### src/rtl/io_ctrl_n.sv
// Parametrised I/O port block: synchronised input ports with change-pending
// interrupt logic, a registered read mux and writable output port registers.
module io_ctrl_n #(
    parameter  int WIDTH  = 8,
    parameter  int NPORTS = 4,
    localparam int SELW   = $clog2(NPORTS)
) (
    input  logic                    clk,
    input  logic                    reset,
    input  logic                    we,
    input  logic                    mask_we,
    input  logic                    re,
    input  logic [SELW-1:0]         sel_port,
    input  logic [WIDTH-1:0]        wr_data,
    input  logic [NPORTS*WIDTH-1:0] in_p,
    output logic [NPORTS*WIDTH-1:0] out_p,
    output logic [WIDTH-1:0]        rd_data,
    output logic [NPORTS-1:0]       pending,
    output logic                    port_interrupt
);
    localparam int NSEL = 1 << SELW;

    logic [WIDTH-1:0]  s1_reg  [NPORTS];
    logic [WIDTH-1:0]  s2_reg  [NPORTS];
    logic [WIDTH-1:0]  s3_reg  [NPORTS];
    logic [WIDTH-1:0]  out_reg [NPORTS];
    logic [WIDTH-1:0]  rd_mux  [NSEL];
    logic [WIDTH-1:0]  rd_data_reg;
    logic [NPORTS-1:0] mask_reg;
    logic [NPORTS-1:0] pending_reg;
    logic [NPORTS-1:0] pending_next;
    logic [NPORTS-1:0] chg;
    logic [1:0]        wu_reg;
    logic              wu_done;

    // Warm-up window hides the reset-to-pin-level transition from change detect.
    assign wu_done = (wu_reg == 2'd0);

    always_ff @(posedge clk) begin
        if (reset) begin
            wu_reg <= 2'd3;
        end else if (!wu_done) begin
            wu_reg <= wu_reg - 2'd1;
        end
    end

    genvar gi;
    generate
        for (gi = 0; gi < NPORTS; gi++) begin : g_port
            always_ff @(posedge clk) begin
                if (reset) begin
                    s1_reg[gi]  <= '0;
                    s2_reg[gi]  <= '0;
                    s3_reg[gi]  <= '0;
                    out_reg[gi] <= '0;
                end else begin
                    s1_reg[gi] <= in_p[gi*WIDTH +: WIDTH];
                    s2_reg[gi] <= s1_reg[gi];
                    s3_reg[gi] <= s2_reg[gi];
                    if (we && sel_port == SELW'(gi)) begin
                        out_reg[gi] <= wr_data;
                    end
                end
            end

            assign chg[gi]                    = (s2_reg[gi] != s3_reg[gi]) && wu_done;
            assign out_p[gi*WIDTH +: WIDTH]   = out_reg[gi];
        end

        // Unused select codes read as zero when NPORTS is not a power of two.
        for (gi = 0; gi < NSEL; gi++) begin : g_rd_mux
            if (gi < NPORTS) begin : g_live
                assign rd_mux[gi] = s2_reg[gi];
            end else begin : g_dead
                assign rd_mux[gi] = '0;
            end
        end
    endgenerate

    // A new change wins over an acknowledge on the same edge so no event is lost.
    always_comb begin
        pending_next = pending_reg;
        for (int k = 0; k < NPORTS; k++) begin
            if (chg[k]) begin
                pending_next[k] = 1'b1;
            end else if (re && sel_port == SELW'(k)) begin
                pending_next[k] = 1'b0;
            end
        end
    end

    always_ff @(posedge clk) begin
        if (reset) begin
            pending_reg <= '0;
            mask_reg    <= '0;
            rd_data_reg <= '0;
        end else begin
            pending_reg <= pending_next;
            rd_data_reg <= rd_mux[sel_port];
            if (mask_we) begin
                mask_reg <= wr_data[NPORTS-1:0];
            end
        end
    end

    assign pending        = pending_reg;
    assign rd_data        = rd_data_reg;
    assign port_interrupt = |(pending_reg & mask_reg);

endmodule

### config.mk
export PLATFORM = asap7
export DESIGN_NAME = io_ctrl_n
export DESIGN_NICKNAME = d
export VERILOG_FILES = /design/src/rtl/io_ctrl_n.sv
export SDC_FILE = /design/constraint.sdc
export NUM_CORES = 1
export LEC_CHECK = 0
export BUFFER_PORTS_ARGS = -buffer_cell BUFx2_ASAP7_75t_R
export CORE_MARGIN = 2
export CORE_UTILIZATION = 55
export CORNER = BC
export CTS_BUF_LIST = BUFx4_ASAP7_75t_R
export DETAILED_ROUTE_END_ITERATION = 7
export PLACE_DENSITY = 0.9
export SLEW_MARGIN = 40
export SYNTH_ARGS = -nofsm -noshare
export SYNTH_HDL_FRONTEND = slang
export SYNTH_SLANG_ARGS = --single-unit
### constraint.sdc
# times in ps, capacitances in fF
create_clock -name clk -period 240 [get_ports clk]
set_clock_uncertainty 10 [all_clocks]
set_input_delay 48 -clock clk [delete_from_list [all_inputs] [get_ports clk]]
set_output_delay 48 -clock clk [all_outputs]
set_load 2 [all_outputs]
* After elaboration in Yosys (flattened, before gate mapping)
Memory sizes are Yosys's and may differ from the RTL's. Index checks and enable logic that the tools add are counted.
Word-level totals: logic and storage cells 99, output and inout bits 45, memories kept 4, input port bits 47, RAM bits 128, register bits after elaboration 18
Memory list:
- out_reg | words 4, bits a word 8, rd ports 4, clocked after Yosys merged registers in 0, wr ports 4, line 26 | logic [WIDTH-1:0] out_reg [NPORTS];
- s1_reg | words 4, bits a word 8, rd ports 4, clocked after Yosys merged registers in 0, wr ports 4, line 23 | logic [WIDTH-1:0] s1_reg [NPORTS];
- s2_reg | words 4, bits a word 8, rd ports 4, clocked after Yosys merged registers in 0, wr ports 4, line 24 | logic [WIDTH-1:0] s2_reg [NPORTS];
- s3_reg | words 4, bits a word 8, rd ports 4, clocked after Yosys merged registers in 0, wr ports 4, line 25 | logic [WIDTH-1:0] s3_reg [NPORTS];
Cells by class: $lt $le $gt $ge 1, mux-type cells 42, reduce and logical (&&, ||, !) cells 19, add/subtract/negate cells 1, bitwise gates (word level) 18, equality and inequality tests 7
Operators by type and width (count):
- $mux 8 | 18
- $ne 8x8->1 | 4
- $mux 1 | 23
- $bmux 8 s2 | 1
- $or 1x1->1 | 16
- $logic_and 1x1->1 | 12
- $reduce_bool 2->1 | 4
- $and 4x4->4 | 1
- $eq 2x2->1 const B | 2
- $logic_not 2->1 | 2
- $reduce_or 4->1 | 1
- $ge 3x3->1 const B | 1
- $not 2->3 | 1
- $eq 2x1->1 const B | 1
- $sub 2x1->2 const B | 1

* Depth between registers and ports, before layout
Gate-level depths: netlist (run 1).
depth after elaboration 6, gate-level depth with buffers 6, depth with buffers taken out 4

* Least setup slack after synthesis (run 1)
No wires, ideal clock.
path type input port to flip-flop, start point input port reset, end point memory out_reg[1][5], in the netlist out_reg[0][13], data arrival time 143.4 ps, stages on the path 6, buffers on the path 3, path slack 71.5 ps, setup time 15.0 ps, path through BUFx6f -> OR4x1 -> BUFx6f -> BUFx12f -> OAI21x1 -> OA21x2
RTL lines:
- from (decl) | line 9 | input logic reset,
- to (decl) | line 26

* Worst setup path in the final report (run 1)
start point register pending_reg[2], in the netlist pending[2], end point output port port_interrupt
Between the ends: cells in the longest elaborated chain, start to end 2
Ends and longest elaborated chain:
- from (decl) | line 30 | logic [NPORTS-1:0] pending_reg;
- from (signal assigned) | line 98 | pending_reg <= pending_next;
- $and 4x4->4 | line 108 | assign port_interrupt = |(pending_reg & mask_reg);
- $reduce_or 4->1 | line 108
- to (decl) | line 19 | output logic port_interrupt
No other way between the ends.

==> impl_metrics.toml, run 1 <==
[worst_setup_path]
path_max_fanout = 3
cpPeakStageDelay_ps = 37
cp_slowest_cell = "DFFHQNx1"
crit_path_start_kind = "flop"
path_cells = "INVx1, AO22x1, AO221x1, BUFx2"
endpoint_kind = "output port"
critPathKind = "flop to output port"
cp.arrival_ps = 158
cp.required_ps = 182

[layout]
mostFrequentLayoutCells = "DFFHQNx1, BUFx2, INVx1"
nNetsFinal = 693
n_antenna_cell = 0
drive_above_1_share_pct = 44.90
syn_to_final_growth_pct = 16.45
final_common_cell = "DFFHQNx1"
final_area_um2 = 89.78
final_util_pct = 65.69
fin_cells = 743

[clock_tree]
tritoncts = "done"
insertion_delay_ps = 54
cts_inserted_buffers = 17
cts_root_buffer = "BUFx4"
cts_resized = 0
cts.sinks = 146
clk_pin_slew_worst_paths_ps = 18
h-tree-depth = 4
ctsLongestPathBuffers = 2

[pwr]
clkPwrFrac_pct = 30.0
totalPowerFinal_uw = 1704
powerDensity_nw_per_um2 = 18980
internal_power_uw = 1264
switching_share_pct = 25.83
vdd_ir_drop_max_v = 0.006984
p_comb_share_pct = 12.0
p_leak_uw = 0.05394
p_switching_uw = 440.2
pwr-share-seq_pct = 57.9

[global_routing]
overflow = 0
grt_max_degree = 77
first_global_vias = 4216
grt_pass1_wl_um = 1987
track_usage_pct = 6.256

[floorplan]
io_pins = 92
start_util_pct = 56.41
core_area_um2 = 136.7
die_y_um = 15.84
rows = 43
die_x_um = 15.84
fp.dieArea_um2 = 250.9

[route]
drt-m2-wl_um = 471
finalWirelength_um = 1261
wl_m4_um = 126
drtPass1Iterations = 4
wl_per_cell_um = 1.697
drtIter0Drc = 128
drc = 0
num_vias = 4427
wl_m3_um = 603
ant_nets = 0
routed.top_layer = "M5"
viasPerCell = 5.958

[worst_hold_path]
hold_path.class = "input port to flop"

[logic_synthesis]
ys_types = 24
syn_nets = 563
syn-cell-area_um2 = 77.10
syn_area_per_cell_um2 = 0.1494
synth-seq-cells = 146
synth-seq-area-share_pct = 55.22
yosys_warnings = 1
syn_inst = 516

[timing]
slew_violations = 0
fin_tns_setup_ps = 0
clock.fmax_mhz = 4623
period_share_pct = 90.13
worst_pin_slew_ps = 114.8
timing.final.crit_period_ps = 216.3
slew_headroom_pct = 64.11
finalHoldViolations = 0
setup_viol = 0
grt_setup_unrepaired = "false"

[job]
cap_violations = 0

[run_status]
status = "finished, final reports clean"

[placement]
place_hpwl_um = 972.8
place_congestion = 0.5704
placed_cells = 671
place_area_um2 = 83.85
port_buffers = 91
stage by stage:
| stage | hold WS, ps | worst slack [ps] |
|---|---|---|
| global route | 1.476 | 13.73 |
| global placement | 23.00 | 42.94 |
| detailed placement | 23.05 | 38.28 |
| CTS | 0.2468 | 20.94 |
| finish | 5.278 | 23.68 |
| floorplan | 22.84 | 71.52 |
worst max-delay path, delay by kind of cell, from the launching register on:
kind | cells | cell delay [ps]
flip-flops | 1 | 37
AO/OA/AOI/OAI | 2 | 41
buffers and inverters | 2 | 26
final cells by class:
| type | instances | area (µm²) |
|---|---|---|
| timing repair buffer | 140 | 10.69 |
| clock buffer | 17 | 1.735 |
| tap | 86 | 2.508 |
| clock inverter | 13 | 0.8894 |
| fill | 586 | 46.89 |
| multi-input combinational | 267 | 28.12 |
| sequential | 146 | 42.57 |
| inverter | 74 | 3.266 |
worst paths after layout:
| check | slack, ps | from | cells past startpoint | to |
|---|---|---|---|---|
| worst min register to register | 20 | s1_reg[1][4] | 1 | s2_reg[1][4] |
| worst min-delay path | 5 | in_p[4] | 3 | s1_reg[0][4] |
| worst max register to register | 78 | s2_reg[1][4] | 4 | pending[1] |
| worst max-delay path | 24 | pending[2] | 4 | port_interrupt |
logic make-up (layout without fill, tap and decap cells):
| logic type | after synthesis | count (layout) | share of synthesized area, % |
|---|---|---|---|
| xor gates and xnor gates | 32 | 32 | 6.657 |
| AOI/OAI and AO/OA | 96 | 96 | 13.71 |
| buffers and inverters | 103 | 244 | 8.302 |
| DFF | 146 | 146 | 55.22 |
| and+or+nand+nor | 139 | 139 | 16.11 |
what timing repair did:
action	CTS	global route
setup buffers	0	0
hold buffers	33	8
endpoints found under the hold margin	33	30
layer usage:
metal	vias up	GRT usage, %
M1	1878	-
M2	2286	12.30
M3	208	12.74
M4	55	3.142
M5	0	2.378
M6	0	0
M7	-	0
power groups by stage:
stage	registers (µW)	logic, µW	clock network, µW
2_1_floorplan	1020	147	0
3_3_place_gp	1020	186	0
3_5_place_dp	1020	189	0
4_1_cts	988	201	516
5_1_grt	988	215	543
6_report	987	205	512
cell usage after synthesis:
library cell	instances	area share, %
AND2x2	32	3.6
AND3x1	1	0.11
AND4x2	1	0.15
AO21x1	5	0.57
AO221x1	1	0.19
AO22x1	1	0.17
AO32x1	4	0.61
BUFx12f	3	1.0
BUFx2	19	1.8
BUFx3	1	0.11
BUFx6f	6	1.1
DFFHQNx1	146	55
INVx1	72	4.1
INVx2	2	0.15
NAND2x1	21	2.4
NOR2x1	64	7.3
OA211x2	20	3.0
OA21x2	36	4.8
OAI21x1	29	4.4
OR2x2	2	0.23
OR3x1	6	0.68
OR4x1	8	1.1
OR5x1	4	0.61
XOR2x2	32	6.7
No activity file was read; power rests on OpenSTA's default activity.
==> run 2: changes to the inputs <==
HOLD_SLACK_MARGIN = 8.0   (was unset)
clock period = 245 ps   (was 240 ps; I/O delays follow)
==> run 2 against run 1 <==
  * Routed wire length shrank 0.16%
  * Flip-flop and latch count is the same
  * Design area grew 3.0%
==> impl_metrics.toml, run 2 (synthesis gave the netlist of run 1 again) <==
[timing]
slew_violations = 0
whs_ps = 13.60
worst_pin_slew_ps = 88.29
clock.fmax_mhz = 4562
setup_viol = 0
period_share_pct = 89.48
timing.final.crit_period_ps = 219.2
grt_setup_unrepaired = "false"
finalHoldViolations = 0
slew_headroom_pct = 72.41
fin_tns_setup_ps = 0

[worst_setup_path]
critPathKind = "flop to output port"
r2r-start = "s2_reg[3][5]"
path_cells = "INVx1, AO22x1, AO221x1, BUFx2"
endpoint_kind = "output port"
cp_slowest_cell = "DFFHQNx1"
worst_r2r_endpoint = "pending[3]"
r2r_cells = 4
ff2ff_setup_slack_ps = 84
cp.required_ps = 186
crit_path_start_kind = "flop"
critical-path-top-delay-family = "compound AO/OA/AOI/OAI gates"
path_max_fanout = 3
cpPeakStageDelay_ps = 38
cp.arrival_ps = 160
cp_num_buf_inv = 2

[worst_hold_path]
min_from = "wr_data[5]"
hold_depth = 3
hold_path.class = "input port to flop"
whs_endpoint = "out_reg[0][5]"

[layout]
syn_to_final_growth_pct = 19.93
mostFrequentLayoutCells = "BUFx2, DFFHQNx1, INVx1"
multi_input_comb_area_um2 = 28.12
final_common_cell = "BUFx2"
n_antenna_cell = 0
nNetsFinal = 726
register_area_um2 = 42.57
drive_above_1_share_pct = 47.69
final_util_pct = 67.66
fill_cells = 575

[route]
drc = 0
viasPerCell = 5.880
ant_nets = 0
finalWirelength_um = 1259
wl_per_cell_um = 1.618
drtPass1Iterations = 4
num_vias = 4575
drtIter0Drc = 149

[floorplan]
start_util_pct = 56.41
die_y_um = 15.84
fp.dieArea_um2 = 250.9
core_area_um2 = 136.7
rows = 43
io_pins = 92
die_x_um = 15.84

[pwr]
powerDensity_nw_per_um2 = 18490
vdd_ir_drop_max_v = 0.007566
p_leak_uw = 0.05562

[global_routing]
first_global_vias = 4322
grt_max_degree = 77
grt_pass1_wl_um = 2009
overflow = 0
track_usage_pct = 6.316

[clock_tree]
ctsLongestPathBuffers = 2
hold_buffers = 73
cts_resized = 0
cts_setup_buffers = 0
h-tree-depth = 4
cts.sinks = 146
cts_inserted_buffers = 17
cts_root_buffer = "BUFx4"
tritoncts = "done"
insertion_delay_ps = 54
clk_pin_slew_worst_paths_ps = 20

[run_status]
status = "finished, final reports clean"

[job]
cap_violations = 0

[placement]
place_hpwl_um = 962.9
port_buffers = 91
place_congestion = 0.5719
-- run 2: cell count changes in the layout (fill, tap and decap cells not counted), sizes merged --
cell	delta
BUF	+33
INV	+2
-- run 2: worst max-delay path by stage --
stage,cells past startpoint,slack (ps),end,startpoint
after floorplan,6,76,out_reg[0][13],reset
after global placement,6,47,out_reg[1][3],sel_port[1]
after detailed placement,6,43,out_reg[1][3],sel_port[1]
after CTS,4,25,port_interrupt,pending[2]
after global routing,4,19,port_interrupt,pending[2]
final,4,26,port_interrupt,pending[0]
-- run 2: report_power, final --
part,total (µW),switching (µW),internal (µW),leakage (µW)
Sequential,966,28.2,938,0.0237
Combinational,212,91.4,121,0.0299
Clock,532,335,197,0.00211
-- run 2: final cells by class --
type | instances | area share [%]
clock inverters | 15 | 1.261
repair buffers | 173 | 14.16
well taps | 86 | 2.712
inverters | 74 | 3.532
flip-flops and latches | 146 | 46.04
multi-input cells | 267 | 30.42
clock buffers | 17 | 1.876
-- run 2: metrics by stage --
step | setup WS (ps) | instance area (µm²) | cells | power, µW
6_report | 25.77 | 92.47 | 778 | 1710
5_1_grt | 19.16 | 92.47 | 778 | 1753
4_1_cts | 24.70 | 92.07 | 776 | 1714
3_5_place_dp | 43.19 | 83.85 | 671 | 1183
3_3_place_gp | 46.87 | 83.85 | 671 | 1179
2_1_floorplan | 75.52 | 77.10 | 516 | 1138
-- run 2: worst reg2reg max path: stages (launching register included) --
cell and delay, ps:
DFFHQNx1 49, XOR2x2 24, OR4x1 26, OR5x1 28, AO32x1 23
-- run 2: metal layers --
layer / track usage, % / up-vias / wire, µm
M7: 0 / - / 0
M6: 0 / 0 / 0
M5: 2.657 / 0 / 60
M4: 2.777 / 50 / 116
M3: 12.73 / 219 / 602
M2: 12.70 / 2360 / 479
M1: - / 1946 / -
==> run 3: changes to the inputs <==
ABC_AREA = 1   (was unset)
==> run 3 against run 2 <==
  * First-iteration DRC count decreased by 26%
  * Register-to-register slack improved by 19 ps
  * Setup slack got worse by 6.1 ps
  * Cell count decreased by 2.2%
  * Fmax decreased by 2.7%
  * Clock-buffer cell count increased by 1
  * Synthesized cell count decreased by 2.3%
  * Area after synthesis decreased by 2.4%
  * Die area decreased by 1.8%
  * Critical path type unchanged
==> impl_metrics.toml, run 3 <==
[run_status]
status = "finished, final reports clean"

[placement]
place_congestion = 0.5379
place_area_um2 = 83.12
place_hpwl_um = 955.5
port_buffers = 91
placed_cells = 661

[global_routing]
grt_max_degree = 70
first_global_vias = 4397
grt_pass1_wl_um = 2062
overflow = 0
track_usage_pct = 6.539

[layout]
syn_to_final_growth_pct = 20.74
final_common_cell = "BUFx2"
n_antenna_cell = 0
mostFrequentLayoutCells = "BUFx2, DFFHQNx1, INVx1"
drive_above_1_share_pct = 40.77
nNetsFinal = 712
final_area_um2 = 90.89
fin_cells = 761

[worst_hold_path]
hold_depth = 3
hold_path.class = "input port to flop"
min_from = "wr_data[3]"
whs_endpoint = "out_reg[1][3]"

[logic_synthesis]
ys_types = 19
async_flop_share_pct = 0
synthTopCellsByCount = "DFFHQNx1, INVx1, NOR2x1, AND2x2"
synth-seq-area-share_pct = 56.56
syn_area_per_cell_um2 = 0.1494
synth-seq-cells = 146
synth_top_area_share_pct = 56.56
synth_top_area_cell = "DFFHQNx1"
syn-cell-area_um2 = 75.28
synth_flop_cell = "DFFHQNx1"
syn_inst = 504
yosys_warnings = 1
synth.area.top_cells = "DFFHQNx1, NOR2x1, XOR2x2, OAI22x1, INVx1"
syn_nets = 551
yosysMostFrequentCell = "DFFHQNx1"

[timing]
fin_tns_setup_ps = 0
worst_pin_slew_ps = 140.5
finalHoldViolations = 0
setup_viol = 0
period_share_pct = 91.95
whs_ps = 11.43
grt_setup_unrepaired = "false"
slew_violations = 0
clock.fmax_mhz = 4439
timing.final.crit_period_ps = 225.3
slew_headroom_pct = 56.11

[route]
finalWirelength_um = 1281
drtIter0Drc = 111
viasPerCell = 5.766
drc = 0
ant_nets = 0
drtPass1Iterations = 3
num_vias = 4388
wl_per_cell_um = 1.683

[clock_tree]
clk_pin_slew_worst_paths_ps = 17
cts.sinks = 146
cts_resized = 0
insertion_delay_ps = 55
h-tree-depth = 4
tritoncts = "done"
cts_root_buffer = "BUFx4"
cts_inserted_buffers = 17
cts_setup_buffers = 0
ctsLongestPathBuffers = 2

[worst_setup_path]
critical-path-top-delay-family = "flip-flops"
critPathKind = "flop to output port"
cp.required_ps = 186
endpoint_kind = "output port"
cp.arrival_ps = 166
cp_slowest_cell = "DFFHQNx1"
cp_num_buf_inv = 1
ff2ff_setup_slack_ps = 103
r2r_cells = 5
cpPeakStageDelay_ps = 47
worst_r2r_endpoint = "pending[2]"
crit_path_start_kind = "flop"
path_max_fanout = 3
path_cells = "NOR2x1, AO221x1, AO21x1, BUFx2"
r2r-start = "s2_reg[2][1]"

[pwr]
vdd_ir_drop_max_v = 0.005727
totalPowerFinal_uw = 1660
p_leak_uw = 0.05228
powerDensity_nw_per_um2 = 18260

[floorplan]
rows = 42
die_x_um = 15.70
core_area_um2 = 131.7
fp.dieArea_um2 = 246.4
start_util_pct = 57.18
die_y_um = 15.70
io_pins = 92

[job]
cap_violations = 0
-- run 3: metal layers --
layer	routed length [µm]	up-vias	share of wire (%)	track usage, %
M1	-	1866	-	-
M2	489	2272	38	13.24
M3	631	212	49	13.45
M4	116	38	9.1	2.767
M5	43	0	3.4	2.345
M6	0	0	0	0
M7	0	-	0	0
-- run 3: report_power, final --
| group | switching, µW | total, µW | internal, µW |
|---|---|---|---|
| Combinational | 91.0 | 189 | 98.2 |
| Clock | 315 | 513 | 197 |
| Sequential | 25.5 | 958 | 932 |
-- run 3: cell families (layout without fill, tap and decap cells) --
logic type / after synthesis / in the layout / synth area share (%)
AOI/OAI and AO/OA: 79 / 79 / 13.33
xor gates and xnor gates: 32 / 32 / 6.818
buffers and inverters: 111 / 284 / 7.263
DFF: 146 / 146 / 56.56
and+or+nand+nor: 136 / 136 / 16.04
-- run 3: worst max path at each step --
stage	start	to	slack, ps	cells after the start
detailed placement	reset	out_reg[0][11]	52	5
global route	pending[3]	port_interrupt	14	4
global placement	reset	out_reg[0][10]	56	5
floorplan	reset	out_reg[0][10]	75	6
finish	pending[3]	port_interrupt	20	4
CTS	pending[3]	port_interrupt	18	4
-- run 3: tightest hold or removal path: stages --
cell and delay [ps]:
BUFx2 11, INVx1 18, OAI22x1 10
-- run 3: layout make-up --
cell class              count  area, µm²
inverters                  91      3.995
well taps                  84      2.449
flip-flops and latches    146      42.57
fillers                   614      40.77
repair buffers            162      11.90
clock inverters            13     0.9040
multi-input cells         247      27.24
clock buffers              18      1.837
-- run 3: repair_timing --
| action | 4_1_cts | 5_1_grt |
|---|---|---|
| hold buffers | 69 | 0 |
| endpoints found under the setup margin | 0 | 0 |
| endpoints found under the hold margin | 52 | 0 |
-- run 3: metrics by stage --
step / utilization [%] / setup WS, ps
5_1_grt: 69.04 / 13.71
6_report: 69.04 / 19.72
2_1_floorplan: - / 75.39
3_3_place_gp: 63.13 / 55.77
3_5_place_dp: 63.13 / 52.33
4_1_cts: 69.04 / 17.78
